This design was run with a modified .lib file in place of the original IHP SG13G2 PDK's. Gate delays, capacitances and power were changed (see the excerpt below), so these are not the results of the original IHP SG13G2. The PDK's .lef, .gds and wire RC files are unchanged.

File: src/rtl/byte_word_assembler_pkg.sv
// Shared definitions for the byte-to-word assembler on the pipeline debug path.
// Holds the FSM state encoding and the default byte/word widths.
package byte_word_assembler_pkg;

    // Encodings are fixed so the debug path can decode state from other tools.
    typedef enum logic [1:0] {
        StIdle    = 2'd0,
        StCollect = 2'd1,
        StHold    = 2'd2
    } asm_state_e;

    localparam int unsigned DefaultNbByte = 8;
    localparam int unsigned DefaultNbData = 32;

endpackage

File: src/rtl/byte_word_assembler_idle_timeout_counter.sv
// Idle-cycle watchdog for a partially assembled word.
// Ports:
//   i_clk      rising-edge clock
//   i_reset    synchronous active-high reset
//   i_enable   count only while a partial word is open
//   i_restart  an accepted byte (or an abort) restarts the idle window
//   o_expire   combinational: this cycle is the last idle cycle allowed
// TIMEOUT_CYCLES = 0 disables the watchdog entirely.
module byte_word_assembler_idle_timeout_counter #(
    parameter int unsigned TIMEOUT_CYCLES = 1000000
) (
    input  logic i_clk,
    input  logic i_reset,
    input  logic i_enable,
    input  logic i_restart,
    output logic o_expire
);

    localparam int unsigned CntW = (TIMEOUT_CYCLES > 1) ? $clog2(TIMEOUT_CYCLES) : 1;
    localparam logic [CntW-1:0] LastCnt =
        (TIMEOUT_CYCLES > 0) ? CntW'(TIMEOUT_CYCLES - 1) : '0;
    localparam bit Enabled = (TIMEOUT_CYCLES != 0);

    logic [CntW-1:0] cnt_q, cnt_d;

    always_comb begin
        o_expire = Enabled && i_enable && !i_restart && (cnt_q == LastCnt);
    end

    always_comb begin
        cnt_d = cnt_q;
        // Expiry also zeroes the count, so it can never run past LastCnt.
        if (!Enabled || !i_enable || i_restart || o_expire) begin
            cnt_d = '0;
        end else begin
            cnt_d = cnt_q + CntW'(1);
        end
    end

    always_ff @(posedge i_clk) begin
        if (i_reset) begin
            cnt_q <= '0;
        end else begin
            cnt_q <= cnt_d;
        end
    end

endmodule

File: src/rtl/byte_word_assembler.sv
// Byte-to-word assembler: packs consecutive bytes into the lanes of an NB_DATA-bit
// word and hands it to the consumer through a one-word valid/ready holding register.
// A partial word left idle for TIMEOUT_CYCLES cycles is dropped and flagged.
// Ports:
//   i_clk, i_reset          clock and synchronous active-high reset
//   i_byte, i_byte_valid    incoming byte stream
//   o_byte_ready            byte can be accepted this cycle
//   i_clear                 synchronous abort of partial and held word
//   o_word, o_word_valid    assembled word and its valid
//   i_word_ready            consumer accepts o_word
//   o_byte_count            lanes filled in the current partial word
//   o_timeout_err           one-cycle pulse when a partial word times out
module byte_word_assembler
    import byte_word_assembler_pkg::*;
#(
    parameter int unsigned NB_DATA        = DefaultNbData,
    parameter int unsigned NB_BYTE        = DefaultNbByte,
    parameter bit          BIG_ENDIAN     = 1'b0,
    parameter int unsigned TIMEOUT_CYCLES = 1000000,
    localparam int unsigned NB_LANES      = NB_DATA / NB_BYTE,
    localparam int unsigned NB_CNT        = $clog2(NB_LANES) + 1
) (
    input  logic               i_clk,
    input  logic               i_reset,
    input  logic [NB_BYTE-1:0] i_byte,
    input  logic               i_byte_valid,
    output logic               o_byte_ready,
    input  logic               i_clear,
    output logic [NB_DATA-1:0] o_word,
    output logic               o_word_valid,
    input  logic               i_word_ready,
    output logic [NB_CNT-1:0]  o_byte_count,
    output logic               o_timeout_err
);

    localparam logic [NB_CNT-1:0] LastLane = NB_CNT'(NB_LANES - 1);

    asm_state_e         state_q, state_d;
    logic [NB_CNT-1:0]  count_q, count_d;
    logic [NB_DATA-1:0] partial_q, partial_d;
    logic [NB_DATA-1:0] word_q, word_d;
    logic               word_valid_q, word_valid_d;
    logic               timeout_err_q, timeout_err_d;

    logic               accept;
    logic               expire;
    int unsigned        lane_sel;
    logic [NB_DATA-1:0] merged_word;

    always_comb begin
        o_byte_ready = !i_reset && !i_clear && (state_q != StHold);
        accept       = i_byte_valid && o_byte_ready;
    end

    byte_word_assembler_idle_timeout_counter #(
        .TIMEOUT_CYCLES(TIMEOUT_CYCLES)
    ) u_idle_timeout (
        .i_clk    (i_clk),
        .i_reset  (i_reset),
        .i_enable (state_q == StCollect),
        .i_restart(accept || i_clear),
        .o_expire (expire)
    );

    // Physical lane for byte k: LS-first for little endian, MS-first for big endian.
    always_comb begin
        if (BIG_ENDIAN) begin
            lane_sel = NB_LANES - 1 - 32'(count_q);
        end else begin
            lane_sel = 32'(count_q);
        end
        merged_word = partial_q;
        for (int unsigned l = 0; l < NB_LANES; l++) begin
            if (l == lane_sel) begin
                merged_word[l*NB_BYTE +: NB_BYTE] = i_byte;
            end
        end
    end

    always_comb begin
        state_d       = state_q;
        count_d       = count_q;
        partial_d     = partial_q;
        word_d        = word_q;
        word_valid_d  = word_valid_q;
        timeout_err_d = 1'b0;

        if (i_clear) begin
            // A same-cycle handshake is simply lost along with everything else.
            state_d      = StIdle;
            count_d      = '0;
            partial_d    = '0;
            word_valid_d = 1'b0;
        end else begin
            unique case (state_q)
                StIdle: begin
                    if (accept) begin
                        if (NB_LANES == 1) begin
                            word_d       = merged_word;
                            word_valid_d = 1'b1;
                            partial_d    = '0;
                            count_d      = '0;
                            state_d      = StHold;
                        end else begin
                            partial_d = merged_word;
                            count_d   = NB_CNT'(1);
                            state_d   = StCollect;
                        end
                    end
                end
                StCollect: begin
                    if (accept) begin
                        if (count_q == LastLane) begin
                            word_d       = merged_word;
                            word_valid_d = 1'b1;
                            partial_d    = '0;
                            count_d      = '0;
                            state_d      = StHold;
                        end else begin
                            partial_d = merged_word;
                            count_d   = count_q + NB_CNT'(1);
                        end
                    end else if (expire) begin
                        partial_d     = '0;
                        count_d       = '0;
                        state_d       = StIdle;
                        timeout_err_d = 1'b1;
                    end
                end
                StHold: begin
                    // o_word is kept after the handshake; only valid drops.
                    if (word_valid_q && i_word_ready) begin
                        word_valid_d = 1'b0;
                        state_d      = StIdle;
                    end
                end
                default: begin
                    state_d = StIdle;
                end
            endcase
        end
    end

    always_ff @(posedge i_clk) begin
        if (i_reset) begin
            state_q       <= StIdle;
            count_q       <= '0;
            partial_q     <= '0;
            word_q        <= '0;
            word_valid_q  <= 1'b0;
            timeout_err_q <= 1'b0;
        end else begin
            state_q       <= state_d;
            count_q       <= count_d;
            partial_q     <= partial_d;
            word_q        <= word_d;
            word_valid_q  <= word_valid_d;
            timeout_err_q <= timeout_err_d;
        end
    end

    always_comb begin
        o_word        = word_q;
        o_word_valid  = word_valid_q;
        o_byte_count  = count_q;
        o_timeout_err = timeout_err_q;
    end

endmodule
File: config.mk
export PLATFORM = ihp-sg13g2
export DESIGN_NAME = byte_word_assembler
export DESIGN_NICKNAME = d
export VERILOG_FILES = /design/src/rtl/byte_word_assembler_pkg.sv /design/src/rtl/byte_word_assembler_idle_timeout_counter.sv /design/src/rtl/byte_word_assembler.sv
export SDC_FILE = /design/constraint.sdc
export NUM_CORES = 1
export LEC_CHECK = 0
export BUFFER_PORTS_ARGS = -buffer_cell sg13g2_buf_2
export CORE_MARGIN = 18
export CORE_UTILIZATION = 51
export DETAILED_ROUTE_END_ITERATION = 10
export LIB_FILES = /design/modified/sg13g2_stdcell_typ_1p20V_25C.lib
export PLACE_DENSITY = 0.77
export SYNTH_ARGS = -nofsm -noshare
export SYNTH_HDL_FRONTEND = slang
export SYNTH_SLANG_ARGS = --single-unit
export TNS_END_PERCENT = 5
File: constraint.sdc
create_clock -name i_clk -period 1.1 [get_ports i_clk]
set_input_delay 0.22 -clock i_clk [delete_from_list [all_inputs] [get_ports i_clk]]
set_output_delay 0.22 -clock i_clk [all_outputs]
set_load 0.01 [all_outputs]
File: ihp-sg13g2_excerpts/config.mk
# Some lines of ihp-sg13g2/config.mk
# A value set with ?= is a default, which the design's own settings replace.
export DONT_USE_CELLS += \
sg13g2_lgcp_1 \
sg13g2_sighold \
sg13g2_slgcp_1 \
sg13g2_dfrbp_2
export CORE_MARGIN ?= 17.5
export PLACE_DENSITY ?= 0.65
export MIN_ROUTING_LAYER    ?= Metal2
export MAX_ROUTING_LAYER    ?= Metal5
File: ihp-sg13g2_excerpts/tech.lef
# Some lines of ihp-sg13g2/lef/sg13g2_tech.lef
LAYER Metal1
  TYPE ROUTING ;
  DIRECTION HORIZONTAL ;
  PITCH 0.42 ;
  WIDTH 0.16 ;
END Metal1
LAYER Metal2
  TYPE ROUTING ;
  DIRECTION VERTICAL ;
  PITCH 0.48 ;
  WIDTH 0.20 ;
END Metal2
LAYER Metal3
  TYPE ROUTING ;
  DIRECTION HORIZONTAL ;
  PITCH 0.42 ;
  WIDTH 0.20 ;
END Metal3
LAYER Metal4
  TYPE ROUTING ;
  DIRECTION VERTICAL ;
  PITCH 0.48 ;
  WIDTH 0.20 ;
END Metal4
LAYER Metal5
  TYPE ROUTING ;
  DIRECTION HORIZONTAL ;
  PITCH 0.42 ;
  WIDTH 0.20 ;
END Metal5
# Some lines of ihp-sg13g2/lef/sg13g2_stdcell.lef
SITE CoreSite
  CLASS CORE ;
  SIZE 0.48 BY 3.78 ;
END CoreSite
File: ihp-sg13g2_excerpts/setRC.tcl
# Some lines of ihp-sg13g2/setRC.tcl
# Resistance in kohm and capacitance in pF, per um of wire. Final timing uses extracted values instead.
set_layer_rc -layer Metal2 -resistance 2.53519E-03 -capacitance 1.69121E-04
set_layer_rc -layer Metal3 -resistance 1.54329E-03 -capacitance 1.82832E-04
set_layer_rc -layer Metal4 -resistance 6.31424E-04 -capacitance 1.66454E-04
set_layer_rc -layer Metal5 -resistance 6.84051E-04 -capacitance 8.57431E-05
set_wire_rc -signal -resistance 2.07259E-03 -capacitance 1.73072E-04
set_wire_rc -clock -resistance 2.48603E-03 -capacitance 1.44812E-04
File: ihp-sg13g2_excerpts/modified/cells.lib
/* Modified .lib (not the original IHP SG13G2 values) */
/* An excerpt, not the whole library; the values are the modified ones that the flow read. Cells:
   for some kinds of gate, the type with the most instances after synthesis of run 1. It also covers
   part of the worst setup path after layout of run 1. Delay tables are given for some arcs of that
   path, cut to the rows and columns near its slews and loads. Of an arc's conditions, only those
   that set its delay on the path are kept. The other tables are samples, cut to their first index
   points. Everything else is left out. */
/* /design/modified/sg13g2_stdcell_typ_1p20V_25C.lib (modified) */
library (sg13g2_stdcell_typ_1p20V_25C) {
  delay_model : table_lookup;
  capacitive_load_unit (1,pf);
  leakage_power_unit : "1pW";
  time_unit : "1ns";
  voltage_unit : "1V";
  nom_voltage : 1.2;
  power_lut_template (POWER_7x7ds1) {
    variable_1 : input_transition_time;
    variable_2 : total_output_net_capacitance;
  }
  lu_table_template (TIMING_DELAY_7x7ds1) {
    variable_1 : input_net_transition;
    variable_2 : total_output_net_capacitance;
  }
  power_lut_template (passive_POWER_7x1ds1) {
    variable_1 : input_transition_time;
  }
  cell (sg13g2_a21oi_1) {
    area : 9.072;
    cell_leakage_power : 121.346;
    pin (Y) {
      direction : "output";
      function : "!((A1*A2)+B1)";
      max_capacitance : 0.3;
      internal_power () {
        related_pin : "B1";
        rise_power (POWER_7x7ds1) {
          index_1 ("0.0186, 0.0966, 0.174");
          index_2 ("0.001, 0.0234");
          values ( \
            "0.00260164, 0.00312072", \
            "0.00253268, 0.00283201", \
            "0.00271133, 0.0027432" \
          );
        }
      }
    }
    pin (A1) {
      direction : "input";
      capacitance : 0.00247141;
    }
    pin (A2) {
      direction : "input";
      capacitance : 0.00250058;
    }
    pin (B1) {
      direction : "input";
      capacitance : 0.0023602;
    }
  }
  cell (sg13g2_a221oi_1) {
    area : 14.5152;
    pin (Y) {
      direction : "output";
      function : "!((A1*A2)+(B1*B2)+C1)";
      max_capacitance : 0.3;
      timing () {
        related_pin : "A1";
        timing_sense : negative_unate;
        timing_type : combinational;
        when : "(A2 * B1 * !B2 * !C1)";
        cell_rise (TIMING_DELAY_7x7ds1) {
          index_1 ("0.0186, 0.0966, 0.174");
          index_2 ("0.001, 0.0234");
          values ( \
            "0.119605, 0.344232", \
            "0.151353, 0.378336", \
            "0.173388, 0.404043" \
          );
        }
      }
    }
    pin (A1) {
      direction : "input";
      capacitance : 0.00243257;
    }
    pin (A2) {
      direction : "input";
      capacitance : 0.00246203;
    }
    pin (B1) {
      direction : "input";
      capacitance : 0.00239811;
    }
    pin (B2) {
      direction : "input";
      capacitance : 0.00247688;
    }
    pin (C1) {
      direction : "input";
      capacitance : 0.00234184;
    }
  }
  cell (sg13g2_and2_1) {
    area : 9.072;
    cell_leakage_power : 181.645;
    pin (X) {
      direction : "output";
      function : "(A*B)";
      max_capacitance : 0.3;
    }
    pin (A) {
      direction : "input";
      capacitance : 0.00241543;
    }
    pin (B) {
      direction : "input";
      capacitance : 0.00240931;
    }
  }
  cell (sg13g2_and3_2) {
    area : 12.7008;
    pin (X) {
      direction : "output";
      function : "(A*B*C)";
      max_capacitance : 0.6;
      timing () {
        related_pin : "A";
        timing_sense : positive_unate;
        timing_type : combinational;
        cell_rise (TIMING_DELAY_7x7ds1) {
          index_1 ("0.0186, 0.0966");
          index_2 ("0.001, 0.0468");
          values ( \
            "0.124385, 0.222709", \
            "0.162821, 0.261886" \
          );
        }
      }
    }
    pin (A) {
      direction : "input";
      capacitance : 0.00242674;
    }
    pin (B) {
      direction : "input";
      capacitance : 0.00239776;
    }
    pin (C) {
      direction : "input";
      capacitance : 0.00240145;
    }
  }
  cell (sg13g2_and4_1) {
    area : 14.5152;
    pin (X) {
      direction : "output";
      function : "(A*B*C*D)";
      max_capacitance : 0.3;
      timing () {
        related_pin : "D";
        timing_sense : positive_unate;
        timing_type : combinational;
        cell_rise (TIMING_DELAY_7x7ds1) {
          index_1 ("0.0186, 0.0966");
          index_2 ("0.001, 0.0234, 0.039");
          values ( \
            "0.155033, 0.246992, 0.297527", \
            "0.186057, 0.278441, 0.328835" \
          );
        }
      }
    }
    pin (A) {
      direction : "input";
      capacitance : 0.00225128;
    }
    pin (B) {
      direction : "input";
      capacitance : 0.002371;
    }
    pin (C) {
      direction : "input";
      capacitance : 0.00236663;
    }
    pin (D) {
      direction : "input";
      capacitance : 0.00237419;
    }
  }
  cell (sg13g2_buf_1) {
    area : 7.2576;
    cell_leakage_power : 161.063;
    pin (X) {
      direction : "output";
      function : "A";
      max_capacitance : 0.3;
    }
    pin (A) {
      direction : "input";
      capacitance : 0.00181071;
    }
  }
  cell (sg13g2_buf_2) {
    area : 9.072;
    pin (X) {
      direction : "output";
      function : "A";
      max_capacitance : 0.6;
      timing () {
        related_pin : "A";
        timing_sense : positive_unate;
        timing_type : combinational;
        cell_fall (TIMING_DELAY_7x7ds1) {
          index_1 ("0.0186, 0.0966, 0.174");
          index_2 ("0.001, 0.0468");
          values ( \
            "0.0439543, 0.088249", \
            "0.0700767, 0.115307", \
            "0.087251, 0.133853" \
          );
        }
      }
    }
    pin (A) {
      direction : "input";
      capacitance : 0.00209541;
    }
  }
  cell (sg13g2_dfrbpq_1) {
    area : 48.9888;
    cell_leakage_power : 612.619;
    pin (Q) {
      direction : "output";
      function : "IQ";
      max_capacitance : 0.3;
    }
    pin (CLK) {
      direction : "input";
      capacitance : 0.0026312;
      internal_power () {
        rise_power (passive_POWER_7x1ds1) {
          index_1 ("0.0186, 0.0966, 0.174");
          values ( \
            "0.00938978, 0.00906142, 0.00908386" \
          );
        }
      }
    }
    pin (D) {
      direction : "input";
      capacitance : 0.00134864;
    }
    pin (RESET_B) {
      direction : "input";
      capacitance : 0.00483233;
    }
    ff (IQ,IQN) {
      clear : "RESET_B'";
      clocked_on : "CLK";
      next_state : "D";
    }
  }
  cell (sg13g2_dfrbpq_2) {
    area : 50.8032;
    pin (Q) {
      direction : "output";
      function : "IQ";
      max_capacitance : 0.6;
      timing () {
        related_pin : "CLK";
        timing_sense : non_unate;
        timing_type : rising_edge;
        cell_rise (TIMING_DELAY_7x7ds1) {
          index_1 ("0.0186, 0.0966");
          index_2 ("0.001, 0.0468");
          values ( \
            "0.189251, 0.270347", \
            "0.231682, 0.312767" \
          );
        }
      }
    }
    pin (CLK) {
      direction : "input";
      capacitance : 0.00264011;
    }
    pin (D) {
      direction : "input";
      capacitance : 0.00135212;
    }
    pin (RESET_B) {
      direction : "input";
      capacitance : 0.00487418;
    }
    ff (IQ,IQN) {
      clear : "RESET_B'";
      clocked_on : "CLK";
      next_state : "D";
    }
  }
  cell (sg13g2_inv_1) {
    area : 5.4432;
    cell_leakage_power : 101.435;
    pin (Y) {
      direction : "output";
      function : "!(A)";
      max_capacitance : 0.3;
      timing () {
        related_pin : "A";
        timing_sense : negative_unate;
        timing_type : combinational;
        cell_rise (TIMING_DELAY_7x7ds1) {
          index_1 ("0.0186, 0.0966");
          index_2 ("0.001, 0.0234, 0.039");
          values ( \
            "0.0180969, 0.0747093, 0.112761", \
            "0.0350534, 0.112094, 0.151661" \
          );
        }
      }
    }
    pin (A) {
      direction : "input";
      capacitance : 0.00240866;
    }
  }
  cell (sg13g2_nand2_1) {
    area : 7.2576;
    cell_leakage_power : 72.3086;
    pin (Y) {
      direction : "output";
      function : "!(A*B)";
      max_capacitance : 0.3;
      internal_power () {
        related_pin : "B";
        rise_power (POWER_7x7ds1) {
          index_1 ("0.0186, 0.0966");
          index_2 ("0.001, 0.0234");
          values ( \
            "0.00132352, 0.00142363", \
            "0.00122002, 0.00133127" \
          );
        }
      }
    }
    pin (A) {
      direction : "input";
      capacitance : 0.00282821;
    }
    pin (B) {
      direction : "input";
      capacitance : 0.00291856;
    }
  }
  cell (sg13g2_nand4_1) {
    area : 10.8864;
    pin (Y) {
      direction : "output";
      function : "!(A*B*C*D)";
      max_capacitance : 0.3;
      timing () {
        related_pin : "B";
        timing_sense : negative_unate;
        timing_type : combinational;
        cell_fall (TIMING_DELAY_7x7ds1) {
          index_1 ("0.0186, 0.0966");
          index_2 ("0.001, 0.0234");
          values ( \
            "0.0712232, 0.249198", \
            "0.0971045, 0.281225" \
          );
        }
      }
    }
    pin (A) {
      direction : "input";
      capacitance : 0.00281361;
    }
    pin (B) {
      direction : "input";
      capacitance : 0.00295013;
    }
    pin (C) {
      direction : "input";
      capacitance : 0.00296849;
    }
    pin (D) {
      direction : "input";
      capacitance : 0.00293935;
    }
  }
  cell (sg13g2_nor2_1) {
    area : 7.2576;
    cell_leakage_power : 66.3388;
    pin (Y) {
      direction : "output";
      function : "!(A+B)";
      max_capacitance : 0.3;
    }
    pin (A) {
      direction : "input";
      capacitance : 0.00279743;
    }
    pin (B) {
      direction : "input";
      capacitance : 0.00268554;
    }
  }
  cell (sg13g2_nor3_1) {
    area : 9.072;
    pin (Y) {
      direction : "output";
      function : "!(A+B+C)";
      max_capacitance : 0.3;
      timing () {
        related_pin : "B";
        timing_sense : negative_unate;
        timing_type : combinational;
        cell_fall (TIMING_DELAY_7x7ds1) {
          index_1 ("0.0966, 0.174, 0.3294");
          index_2 ("0.001, 0.0234");
          values ( \
            "0.0477561, 0.106137", \
            "0.061392, 0.136486", \
            "0.0795284, 0.182199" \
          );
        }
      }
    }
    pin (A) {
      direction : "input";
      capacitance : 0.0027701;
    }
    pin (B) {
      direction : "input";
      capacitance : 0.00278048;
    }
    pin (C) {
      direction : "input";
      capacitance : 0.00266686;
    }
  }
  cell (sg13g2_o21ai_1) {
    area : 9.072;
    cell_leakage_power : 112.71;
    pin (Y) {
      direction : "output";
      function : "!((A1+A2)*B1)";
      max_capacitance : 0.3;
      timing () {
        related_pin : "A1";
        timing_sense : negative_unate;
        timing_type : combinational;
        cell_rise (TIMING_DELAY_7x7ds1) {
          index_1 ("0.0186, 0.0966, 0.174");
          index_2 ("0.001, 0.0234");
          values ( \
            "0.0574837, 0.192319", \
            "0.0819995, 0.220188", \
            "0.0979402, 0.244038" \
          );
        }
      }
    }
    pin (A1) {
      direction : "input";
      capacitance : 0.00246123;
    }
    pin (A2) {
      direction : "input";
      capacitance : 0.00243864;
    }
    pin (B1) {
      direction : "input";
      capacitance : 0.00234303;
    }
  }
  cell (sg13g2_or2_1) {
    area : 9.072;
    cell_leakage_power : 134.427;
    pin (X) {
      direction : "output";
      function : "(A+B)";
      max_capacitance : 0.3;
      timing () {
        related_pin : "A";
        timing_sense : positive_unate;
        timing_type : combinational;
        cell_rise (TIMING_DELAY_7x7ds1) {
          index_1 ("0.0186, 0.0966");
          index_2 ("0.001, 0.0234");
          values ( \
            "0.0467844, 0.101543", \
            "0.0776302, 0.132823" \
          );
        }
      }
    }
    pin (A) {
      direction : "input";
      capacitance : 0.0025675;
    }
    pin (B) {
      direction : "input";
      capacitance : 0.002389;
    }
  }
  cell (sg13g2_tiehi) {
    area : 7.2576;
    cell_leakage_power : 71.4213;
    pin (L_HI) {
      direction : "output";
      function : "1";
    }
  }
  cell (sg13g2_xor2_1) {
    area : 14.5152;
    cell_leakage_power : 158.943;
    pin (X) {
      direction : "output";
      function : "(A^B)";
      max_capacitance : 0.3;
      timing () {
        related_pin : "A";
        timing_sense : non_unate;
        timing_type : combinational;
        cell_rise (TIMING_DELAY_7x7ds1) {
          index_1 ("0.0186, 0.0966, 0.174");
          index_2 ("0.001, 0.0234");
          values ( \
            "0.0593135, 0.192574", \
            "0.088213, 0.226005", \
            "0.105899, 0.254146" \
          );
        }
      }
    }
    pin (A) {
      direction : "input";
      capacitance : 0.00597508;
    }
    pin (B) {
      direction : "input";
      capacitance : 0.00534103;
    }
  }
}
Results with the modified .lib:
# The excerpt's cells in the synthesized netlist of run 1
synth_cell_usage:
  columns: ["cell", "n", "total_area_um2"]
  rows:
  - ["nand2_1", 102, 740.3]
  - ["dfrbpq_1", 83, 4066.1]
  - ["a21oi_1", 47, 426.4]
  - ["nor2_1", 28, 203.2]
  - ["buf_1", 24, 174.2]
  - ["and2_1", 13, 117.9]
  - ["o21ai_1", 12, 108.9]
  - ["xor2_1", 11, 159.7]
  - ["nor3_1", 9, 81.6]
  - ["a221oi_1", 7, 101.6]
  - ["nand4_1", 7, 76.2]
  - ["inv_1", 6, 32.7]
  - ["or2_1", 5, 45.4]
  - ["and4_1", 3, 43.5]
  - ["buf_2", 3, 27.2]
  - ["and3_2", 1, 12.7]
  - ["tiehi", 1, 7.3]
  - ["types not in the excerpt (10)", 59, 654.5]
  - ["all cells", 421, 7079.3]

# Cell delays on the worst setup path of the routed design of run 1
# Loads are pin plus wire capacitance. Wire resistance can move a delay away from a plain table lookup.
layout_launch:
  kind: "register to register"
  launch_clk_at_ns: 0.2123
layout_path_arcs:
  columns: ["cell", "pins", "edge_in_out", "wire_delay_in_ns", "input_slew_ns", "fanout", "load_cap_pF", "cell_delay_ns"]
  rows:
  - ["dfrbpq_2", "CLK->Q", "rise->rise", 0.0000, 0.0208, 2, 0.0077, 0.2022]
  - ["and4_1", "D->X", "rise->rise", 0.0000, 0.0347, 2, 0.0067, 0.1847]
  - ["and3_2", "A->X", "rise->rise", 0.0000, 0.0566, 2, 0.0077, 0.1576]
  - ["nand4_1", "B->Y", "rise->fall", 0.0000, 0.0472, 2, 0.0072, 0.1301]
  - ["buf_2", "A->X", "fall->fall", 0.0001, 0.1297, 8, 0.0341, 0.1102]
  - ["a221oi_1", "A1->Y", "fall->rise", 0.0005, 0.0477, 1, 0.0054, 0.1758]
  - ["nor3_1", "B->Y", "rise->fall", 0.0000, 0.1508, 1, 0.0026, 0.0623]
layout_capture:
  arrival_ns: 1.2359
  required_time_ns: 1.1774
  path_slack_ns: -0.0585

Results with the modified .lib:
==> results of run 1 <==
-- state kept, by name (all words and copies together), names as in the netlist --
| register | count |
|---|---|
| o_word | 32 |
| partial_q | 24 |
| o_word_valid | 1 |
| state_q | 2 |
| u_idle_timeout.cnt_q | 20 |
| o_timeout_err | 1 |
| o_byte_count | 3 |
-- worst min path at each step --
stage / start / end / slack [ns]
3_3_place_gp: partial_q[18] / partial_q[18] / 0.30
3_5_place_dp: partial_q[21] / partial_q[21] / 0.31
5_1_grt: i_reset / o_word[25] / 0.15
4_1_cts: i_reset / o_word[31] / 0.15
6_report: i_reset / o_word[25] / 0.16
2_1_floorplan: partial_q[16] / partial_q[16] / 0.29
-- per-layer routing --
layer   global-route usage [%]  wire length, um  vias up
Metal1                       -                -     1816
Metal2                    21.4             7650     1516
Metal3                    11.1             5090       75
Metal4                   0.136              405        0
Metal5                       0                0        -
-- area by class of cell --
cell class / instances / area (um2) / area share (%)
multi-input combinational: 302 / 2830 / 30.7
inverter: 6 / 32.7 / 0.355
tie: 83 / 602 / 6.55
sequential: 83 / 4070 / 44.3
clock buffer: 32 / 595 / 6.47
timing repair buffer: 125 / 1070 / 11.6
-- report_power, final --
group	total, mW	switching, mW	internal, mW
Combinational	0.166	0.120	0.0463
Sequential	3.50	0.00513	3.50
Clock	2.39	0.757	1.64
-- cell usage after synthesis --
cell	instances	share of area, %
nand2_1	102	10
dfrbpq_1	83	57
a21oi_1	47	6.0
nor2_1	28	2.9
buf_1	24	2.5
nand3_1	21	2.7
a22oi_1	13	2.0
and2_1	13	1.7
o21ai_1	12	1.5
xor2_1	11	2.3
nor3_1	9	1.2
xnor2_1	8	1.6
a221oi_1	7	1.4
nand4_1	7	1.1
inv_1	6	0.46
nand2b_1	6	0.77
or2_1	5	0.64
nor4_1	4	0.62
and4_1	3	0.62
buf_2	3	0.38
buf_4	2	0.41
nor4_2	2	0.62
a21oi_2	1	0.21
and3_1	1	0.18
and3_2	1	0.18
nor2b_1	1	0.13
tiehi	1	0.10
-- repair_timing --
| action | CTS | global route |
|---|---|---|
| gates resized for setup | 7 | 17 |
| pin swaps | 11 | 7 |
| setup endpoints to repair | 43 | 72 |
| setup buffers | 3 | 1 |
-- kinds of logic (layout without fill, tap and decap cells) --
family,count (synthesis),count (layout)
AO/OA/AOI/OAI,80,80
XOR/XNOR,19,19
buffers and inverters,35,163
flip-flops,83,83
other,1,83
AND/OR/NAND/NOR,203,203
==> flow_metrics.env, run 1 <==
export IMPL_status="finished, violations left"
export IMPL_failed_checks="max-fanout violations, negative setup slack"
export IMPL_synthCells=421
export IMPL_core_region_area_um2=13300
export IMPL_crit_cells=6
export IMPL_setup_viol=37
export IMPL_peakVddDrop_v=0.0139
export IMPL_post_dp_hpwl_um=10200
export IMPL_grt_setup_unrepaired="yes"
export IMPL_pwr_density_cell_nw_per_um2=660
export IMPL_synth_sequential_area_ratio_pct=57.4
export IMPL_postLayoutSetupSlackWorst_ns=-0.0585
export IMPL_yosys_warnings=1
export IMPL_synth_avg_cell_area_um2=16.8
export IMPL_detail_route_antenna_nets=0
export IMPL_cells_along_the_critical_path="and4_1, and3_2, nand4_1, buf_2, a221oi_1, nor3_1"
export IMPL_drtPass1Iterations=4
export IMPL_cts_hold_buffers=0
export IMPL_cts_root_buffer_type="buf_4"
export IMPL_final_fill_count=628
export IMPL_hold_ws_ns=0.158
export IMPL_antennaDiodeCount=0
export IMPL_grt_first_pass_wirelength_um=21200
export IMPL_tightestPinTransition_ns=0.332
export IMPL_leakage_nw=373
export IMPL_power_total_mw=6.06
export IMPL_post_synth_xor_area_fraction_pct=3.90
export IMPL_path_max_fanout=8
export IMPL_crit_slowest_cell="dfrbpq_2"
export IMPL_wl_per_cell_um=20.8
export IMPL_max_stage_delay_ns=0.20
export IMPL_cp_required_ns=1.18
export IMPL_worst_ep_arrival_time_ns=1.24
export IMPL_synth_comb_area_leader="simple AND/OR/NAND/NOR gates"
export IMPL_timing_max_cap_violations=0
export IMPL_grt_antenna_before_repair=0
export IMPL_numCtsBuffers=17
export IMPL_io_pins=51
export IMPL_chipWidth_um=154
export IMPL_timing_critical_path_from_type="register"
export IMPL_cts_reportedPaths_clkPinSlew_ns=0.02
export IMPL_drive_above_1_share_pct=19.0
export IMPL_layout_commonest_cell="nand2_1"
export IMPL_r2r_setup_slack_ns=-0.06
export IMPL_vias=3407
export IMPL_final_area_um2=9190
export IMPL_first_global_vias=3446
export IMPL_final_nets=631
export IMPL_synth_simple_gate_area_share_pct=23.7
export IMPL_insertion_delay_ns=0.21
export IMPL_synth_seq_cells=83
export IMPL_final_core_utilization_pct=69.2
export IMPL_slew_violations=0
export IMPL_grtUsageTotal_pct=7.82
export IMPL_min_path_type="input port to register"
export IMPL_layout_common_cells="nand2_1, tiehi, dfrbpq_1"
export IMPL_worst_setup_path_type="register to register"
export IMPL_buffer_ports_inserted=50
export IMPL_finalWirelength_um=13100
export IMPL_synthMuxAreaShare_pct=0
export IMPL_fin_cells=631
export IMPL_floorplan_initialDensity_pct=53.3
export IMPL_finalHoldViolations=0
export IMPL_number_of_max_fanout_violations_in_the_final_report=1
export IMPL_cts_path_max_buffers=2
export IMPL_design_die_area_um2=23700
export IMPL_relSlewSlack_pct=86.8
export IMPL_drt_drc_violations_left=0
export IMPL_synth_cell_area_um2=7080
export IMPL_path_delay_family="simple AND/OR/NAND/NOR gates"
export IMPL_cts_htree_levels=4
export IMPL_critPathCaptureType="register"
export IMPL_number_of_well_tap_cells_placed=0
export IMPL_finalCriticalPeriod_ns=1.16
export IMPL_area_delta_synth_final_pct=29.9
export IMPL_clock_skew_final_ns=0.00225
export IMPL_max_freq_ghz=0.863
export IMPL_fin_crit_sh_pct=105
export IMPL_post_synth_num_cell_types=27
export IMPL_routabilityCongestion=0.481
export IMPL_r2r_end="partial_q[21]"
export IMPL_synth_compound_area_share_pct=11.2
export IMPL_min_path_cells=2
export IMPL_reg2reg_launch_point="u_idle_timeout.cnt_q[3]"
export IMPL_placement_cell_area_um2=8440
export IMPL_placement_rows=30
export IMPL_rr_worst_depth=6
export IMPL_chipHeight_um=154
export IMPL_timing_critical_path_buf_inv=1
export IMPL_crit_start="u_idle_timeout.cnt_q[3]"
export IMPL_numPlacedInstances=595
export IMPL_largest_net_degree_at_the_start_of_global_routing=17
export IMPL_grt_overflow_total=0
export IMPL_first_iter_violations=215
export IMPL_cp_endpoint="partial_q[21]"
export IMPL_cts_tree="done"
export IMPL_pre_cts_slack_ns=-0.0681
export IMPL_via_per_inst=5.40
export IMPL_fin_setup_tns_ns=-0.968
export IMPL_clk_sink_count=83
(Power assumes the default switching activity.)
==> run 2, diff against run 1 <==
Settings changed: MAX_ROUTING_LAYER set to Metal4.
Results with the modified .lib:
==> flow_metrics.env, run 2 (synthesis gave the netlist of run 1 again) <==
export IMPL_fin_crit_sh_pct=105
export IMPL_antennaDiodeCount=0
export IMPL_number_of_max_fanout_violations_in_the_final_report=1
export IMPL_drive_above_1_share_pct=19.5
export IMPL_vias=3376
export IMPL_peakVddDrop_v=0.0139
export IMPL_slew_violations=0
export IMPL_core_region_area_um2=13300
export IMPL_cts_tree="done"
export IMPL_number_of_well_tap_cells_placed=0
export IMPL_grt_antenna_before_repair=0
export IMPL_relSlewSlack_pct=86.8
export IMPL_largest_register_ffs=32
export IMPL_max_stage_delay_ns=0.20
export IMPL_chipHeight_um=154
export IMPL_p_int_mw=5.18
export IMPL_power_switching_fraction_pct=14.6
export IMPL_detail_route_antenna_nets=0
export IMPL_path_max_fanout=8
export IMPL_numPlacedInstances=595
export IMPL_finalWirelength_um=13100
export IMPL_min_path_type="input port to register"
export IMPL_leakage_nw=372
export IMPL_drtPass1Iterations=4
export IMPL_final_core_utilization_pct=69.3
export IMPL_postLayoutSetupSlackWorst_ns=-0.0600
export IMPL_grt_overflow_total=0
export IMPL_io_pins=51
export IMPL_power_sequential_fraction_pct=57.8
export IMPL_pwr_share_comb_pct=2.7
export IMPL_crit_slowest_cell="dfrbpq_2"
export IMPL_cts_path_max_buffers=2
export IMPL_launch_instance_of_the_worst_min_delay_path="i_reset"
export IMPL_power_switching_mw=0.883
export IMPL_layout_common_cells="nand2_1, tiehi, dfrbpq_1"
export IMPL_drt_drc_violations_left=0
export IMPL_buffer_ports_inserted=50
export IMPL_pwr_density_cell_nw_per_um2=659
export IMPL_finalCriticalPeriod_ns=1.16
export IMPL_area_delta_synth_final_pct=30.0
export IMPL_r2r_setup_slack_ns=-0.06
export IMPL_first_global_vias=3472
export IMPL_clk_sink_count=83
export IMPL_failed_checks="max-fanout violations, negative setup slack"
export IMPL_cp_required_ns=1.18
export IMPL_cells_along_the_critical_path="and4_1, and3_2, nand4_1, buf_2, a221oi_1, nor3_1"
export IMPL_wl_per_cell_um=20.8
export IMPL_timing_critical_path_from_type="register"
export IMPL_insertion_delay_ns=0.21
export IMPL_placement_rows=30
export IMPL_post_dp_hpwl_um=10200
export IMPL_worst_setup_path_type="register to register"
export IMPL_first_iter_violations=205
export IMPL_largest_net_degree_at_the_start_of_global_routing=17
export IMPL_via_per_inst=5.35
export IMPL_clock_skew_final_ns=0.00230
export IMPL_grt_setup_unrepaired="yes"
export IMPL_worst_ep_arrival_time_ns=1.24
export IMPL_critPathCaptureType="register"
export IMPL_final_fill_count=628
export IMPL_grtUsageTotal_pct=10.9
export IMPL_layout_commonest_cell="nand2_1"
export IMPL_chipWidth_um=154
export IMPL_reg2reg_launch_point="u_idle_timeout.cnt_q[3]"
export IMPL_min_delay_worst_endpoint="o_word[25]"
export IMPL_cts_hold_buffers=0
export IMPL_grt_first_pass_wirelength_um=21300
export IMPL_tightestPinTransition_ns=0.330
export IMPL_min_path_cells=2
export IMPL_numCtsBuffers=17
export IMPL_power_total_mw=6.06
export IMPL_r2r_end="partial_q[21]"
export IMPL_cts_reportedPaths_clkPinSlew_ns=0.02
export IMPL_status="finished, violations left"
export IMPL_rr_worst_depth=6
export IMPL_finalHoldViolations=0
export IMPL_timing_max_cap_violations=0
export IMPL_setup_viol=37
export IMPL_design_die_area_um2=23700
export IMPL_fin_cells=631
export IMPL_power_frac_clock_pct=39.5
export IMPL_max_freq_ghz=0.862
export IMPL_path_delay_family="simple AND/OR/NAND/NOR gates"
export IMPL_routabilityCongestion=0.592
export IMPL_final_nets=631
export IMPL_fin_setup_tns_ns=-0.919
export IMPL_floorplan_initialDensity_pct=53.3
export IMPL_timing_critical_path_buf_inv=1
export IMPL_cts_htree_levels=4
export IMPL_cts_root_buffer_type="buf_4"
-- run 2: changes by cell type in the layout (fill, tap and decap cells not counted) --
cell	previous run	this run
a21oi_2	8	9
buf_2	62	64
buf_1	60	58
a21oi_1	40	39
-- run 2: power groups by stage --
stage	Sequential (mW)	Clock [mW]	Combinational, mW
floorplan	3.53	0	0.0892
global placement	3.53	0	0.151
detailed placement	3.53	0	0.154
CTS	3.50	2.44	0.156
global route	3.50	2.57	0.188
finish	3.50	2.40	0.166
-- run 2: timing repair --
action	CTS	global route
gates resized for setup	7	20
pin swaps	11	7
setup buffers	3	1
gates cloned	0	0
endpoints found under the setup margin	43	72
-- run 2: stage by stage --
step                      hold WS [ns]  instance area, um2  setup WS [ns]
after CTS                        0.153                9090        -0.0636
after floorplan                  0.287                7680        -0.0541
after global placement           0.302                8440        -0.0170
after global routing             0.150                9200         -0.147
after detailed placement         0.310                8440        -0.0681
final                            0.158                9200        -0.0600
-- run 2: worst max path at each step --
stage,start,depth (start not counted),end,slack (ns)
detailed placement,u_idle_timeout.cnt_q[3],6,partial_q[1],-0.07
global route,u_idle_timeout.cnt_q[3],6,partial_q[19],-0.15
global placement,u_idle_timeout.cnt_q[2],9,u_idle_timeout.cnt_q[19],-0.02
floorplan,u_idle_timeout.cnt_q[2],6,partial_q[17],-0.05
finish,u_idle_timeout.cnt_q[3],6,partial_q[21],-0.06
CTS,u_idle_timeout.cnt_q[2],6,partial_q[21],-0.06
-- run 2: area by class of cell --
| cell class | instances | area [um2] | share of cell area (%) |
|---|---|---|---|
| tie | 83 | 602 | 6.55 |
| inverter | 6 | 32.7 | 0.355 |
| clock buffer | 32 | 595 | 6.47 |
| timing repair buffer | 125 | 1070 | 11.6 |
| multi-input combinational | 302 | 2830 | 30.8 |
| sequential | 83 | 4070 | 44.3 |
-- run 2: routing by layer --
layer	wire, um	global-route usage [%]
Metal2	7650	21.6
Metal3	5030	11.0
Metal4	438	0.136
Metal5	0	-
==> run 3, diff against run 2 <==
Settings changed: CORE_ASPECT_RATIO set to 0.8.
Results with the modified .lib:
==> flow_metrics.env, run 3 (synthesis gave the netlist of run 1 again) <==
export IMPL_status="finished, violations left"
export IMPL_failed_checks="max-fanout violations, negative setup slack"
export IMPL_p_int_mw=5.19
export IMPL_chipWidth_um=168
export IMPL_vias=3433
export IMPL_min_path_type="input port to register"
export IMPL_final_nets=641
export IMPL_largest_register_ffs=32
export IMPL_buffer_ports_inserted=50
export IMPL_number_of_max_fanout_violations_in_the_final_report=1
export IMPL_top_usage_layer="Metal2"
export IMPL_grt_setup_unrepaired="yes"
export IMPL_path_max_fanout=5
export IMPL_fin_cells=641
export IMPL_peakVddDrop_v=0.0100
export IMPL_pre_cts_slack_ns=-0.109
export IMPL_hold_ws_ns=0.186
export IMPL_fin_crit_sh_pct=110
export IMPL_detail_route_antenna_nets=0
export IMPL_final_fill_count=640
export IMPL_power_frac_clock_pct=39.6
export IMPL_layout_common_cells="nand2_1, tiehi, dfrbpq_1"
export IMPL_core_region_area_um2=13400
export IMPL_cp_required_ns=1.18
export IMPL_finalWirelength_um=13700
export IMPL_global_route_usage_metal3_pct=12.7
export IMPL_via_per_inst=5.36
export IMPL_cts_hold_buffers=0
export IMPL_chipHeight_um=141
export IMPL_max_freq_ghz=0.829
export IMPL_cells_along_the_critical_path="and4_1, and3_2, nand4_1, buf_2, buf_1, buf_2, nand4_1, buf_4, buf_2, nor2_1"
export IMPL_cts_reportedPaths_clkPinSlew_ns=0.02
export IMPL_final_area_um2=9390
export IMPL_multi_input_gate_area_um2=2860
export IMPL_timing_critical_path_from_type="register"
export IMPL_metal4_usage_pct=0
export IMPL_crit_slowest_cell="dfrbpq_2"
export IMPL_globalRoutemetal2Util_pct=20.0
export IMPL_largest_net_degree_at_the_start_of_global_routing=17
export IMPL_worst_setup_path_type="register to register"
export IMPL_first_global_vias=3615
export IMPL_post_dp_hpwl_um=10400
export IMPL_worst_ep_arrival_time_ns=1.29
export IMPL_grt_overflow_total=0
export IMPL_clock_skew_final_ns=0.00377
export IMPL_routabilityCongestion=0.646
export IMPL_finalCriticalPeriod_ns=1.21
export IMPL_pwr_density_cell_nw_per_um2=648
export IMPL_drive_above_1_share_pct=22.0
export IMPL_tightestPinTransition_ns=0.188
export IMPL_drt_drc_violations_left=0
export IMPL_max_stage_delay_ns=0.20
export IMPL_placement_cell_area_um2=8490
export IMPL_design_die_area_um2=23700
export IMPL_numPlacedInstances=602
export IMPL_antennaDiodeCount=0
export IMPL_drtPass1Iterations=4
export IMPL_power_switching_fraction_pct=14.7
export IMPL_numCtsBuffers=17
export IMPL_leakage_nw=367
export IMPL_wl_per_cell_um=21.4
export IMPL_cts_root_buffer_type="buf_4"
export IMPL_insertion_delay_ns=0.21
export IMPL_grtUsageTotal_pct=11.1
export IMPL_postLayoutSetupSlackWorst_ns=-0.106
export IMPL_placement_rows=27
export IMPL_clk_sink_count=83
export IMPL_finalHoldViolations=0
export IMPL_grt_first_pass_wirelength_um=21700
export IMPL_timing_critical_path_mode_cell="buf_2"
export IMPL_floorplan_initialDensity_pct=52.9
export IMPL_io_pins=51
export IMPL_slew_violations=0
export IMPL_cts_path_max_buffers=2
export IMPL_fin_setup_tns_ns=-2.83
export IMPL_setup_viol=43
export IMPL_power_sequential_fraction_pct=57.7
export IMPL_power_switching_mw=0.894
export IMPL_layout_commonest_cell="nand2_1"
export IMPL_number_of_well_tap_cells_placed=0
export IMPL_relSlewSlack_pct=92.5
export IMPL_timing_max_cap_violations=0
export IMPL_area_delta_synth_final_pct=32.6
export IMPL_critPathCaptureType="register"
export IMPL_first_iter_violations=220
export IMPL_grt_antenna_before_repair=0
export IMPL_cts_htree_levels=4
export IMPL_regArea_um2=4080
export IMPL_pwr_share_comb_pct=2.8
export IMPL_cts_tree="done"
run 3: changes by cell type in the layout (fill, tap and decap cells not counted), moves of 3 or more:
cell and change:
a21oi_1 -6, a21oi_2 +6, buf_8 +4, nor2_1 -4, nor2_2 +4, buf_1 +3
run 3: worst paths after layout:
check                          start                 endpoint  slack, ns  depth (start not counted)
max reg2reg  u_idle_timeout.cnt_q[3]  u_idle_timeout.cnt_q[4]      -0.11                         10
min reg2reg               o_word[28]               o_word[28]       0.32                          2
min                        i_byte[7]            partial_q[23]       0.19                          3
max          u_idle_timeout.cnt_q[3]  u_idle_timeout.cnt_q[4]      -0.11                         10
run 3: critical path: cells and delay by family, from the launching register on:
kind                   cells  cell delay (ns)
buffers and inverters      5             0.33
DFF                        1             0.20
and+or+nand+nor            5             0.54
run 3: per-layer routing:
| layer | vias to the layer above | share of wire (%) | wire length, um |
|---|---|---|---|
| Metal5 | - | 0 | 0 |
| Metal4 | 0 | 3.8 | 518 |
| Metal3 | 86 | 45 | 6120 |
| Metal2 | 1511 | 52 | 7050 |
| Metal1 | 1836 | - | - |
run 3: timing repair:
action / 4_1_cts / 5_1_grt
gates resized for setup: 13 / 39
setup buffers: 6 / 1
endpoints found under the setup margin: 64 / 73
pin swaps: 16 / 15
run 3: final cells by class:
type,instances,area share [%]
Sequential cell,83,43.4
Multi-Input combinational cell,302,30.5
Inverter,6,0.348
Tie cell,83,6.42
Clock buffer,32,6.34
Timing Repair Buffer,135,13.0
run 3: stage by stage:
step | utilization, % | power [mW]
global route | 70.2 | 6.28
finish | 70.2 | 6.08
floorplan | - | 3.62
CTS | 68.7 | 6.11
global placement | 63.5 | 3.68
detailed placement | 63.5 | 3.68
run 3: power groups by stage:
| stage | clock network (mW) | logic, mW | registers, mW |
|---|---|---|---|
| floorplan | 0 | 0.0892 | 3.53 |
| global placement | 0 | 0.152 | 3.53 |
| detailed placement | 0 | 0.155 | 3.53 |
| CTS | 2.45 | 0.159 | 3.50 |
| global route | 2.58 | 0.192 | 3.50 |
| finish | 2.40 | 0.170 | 3.51 |
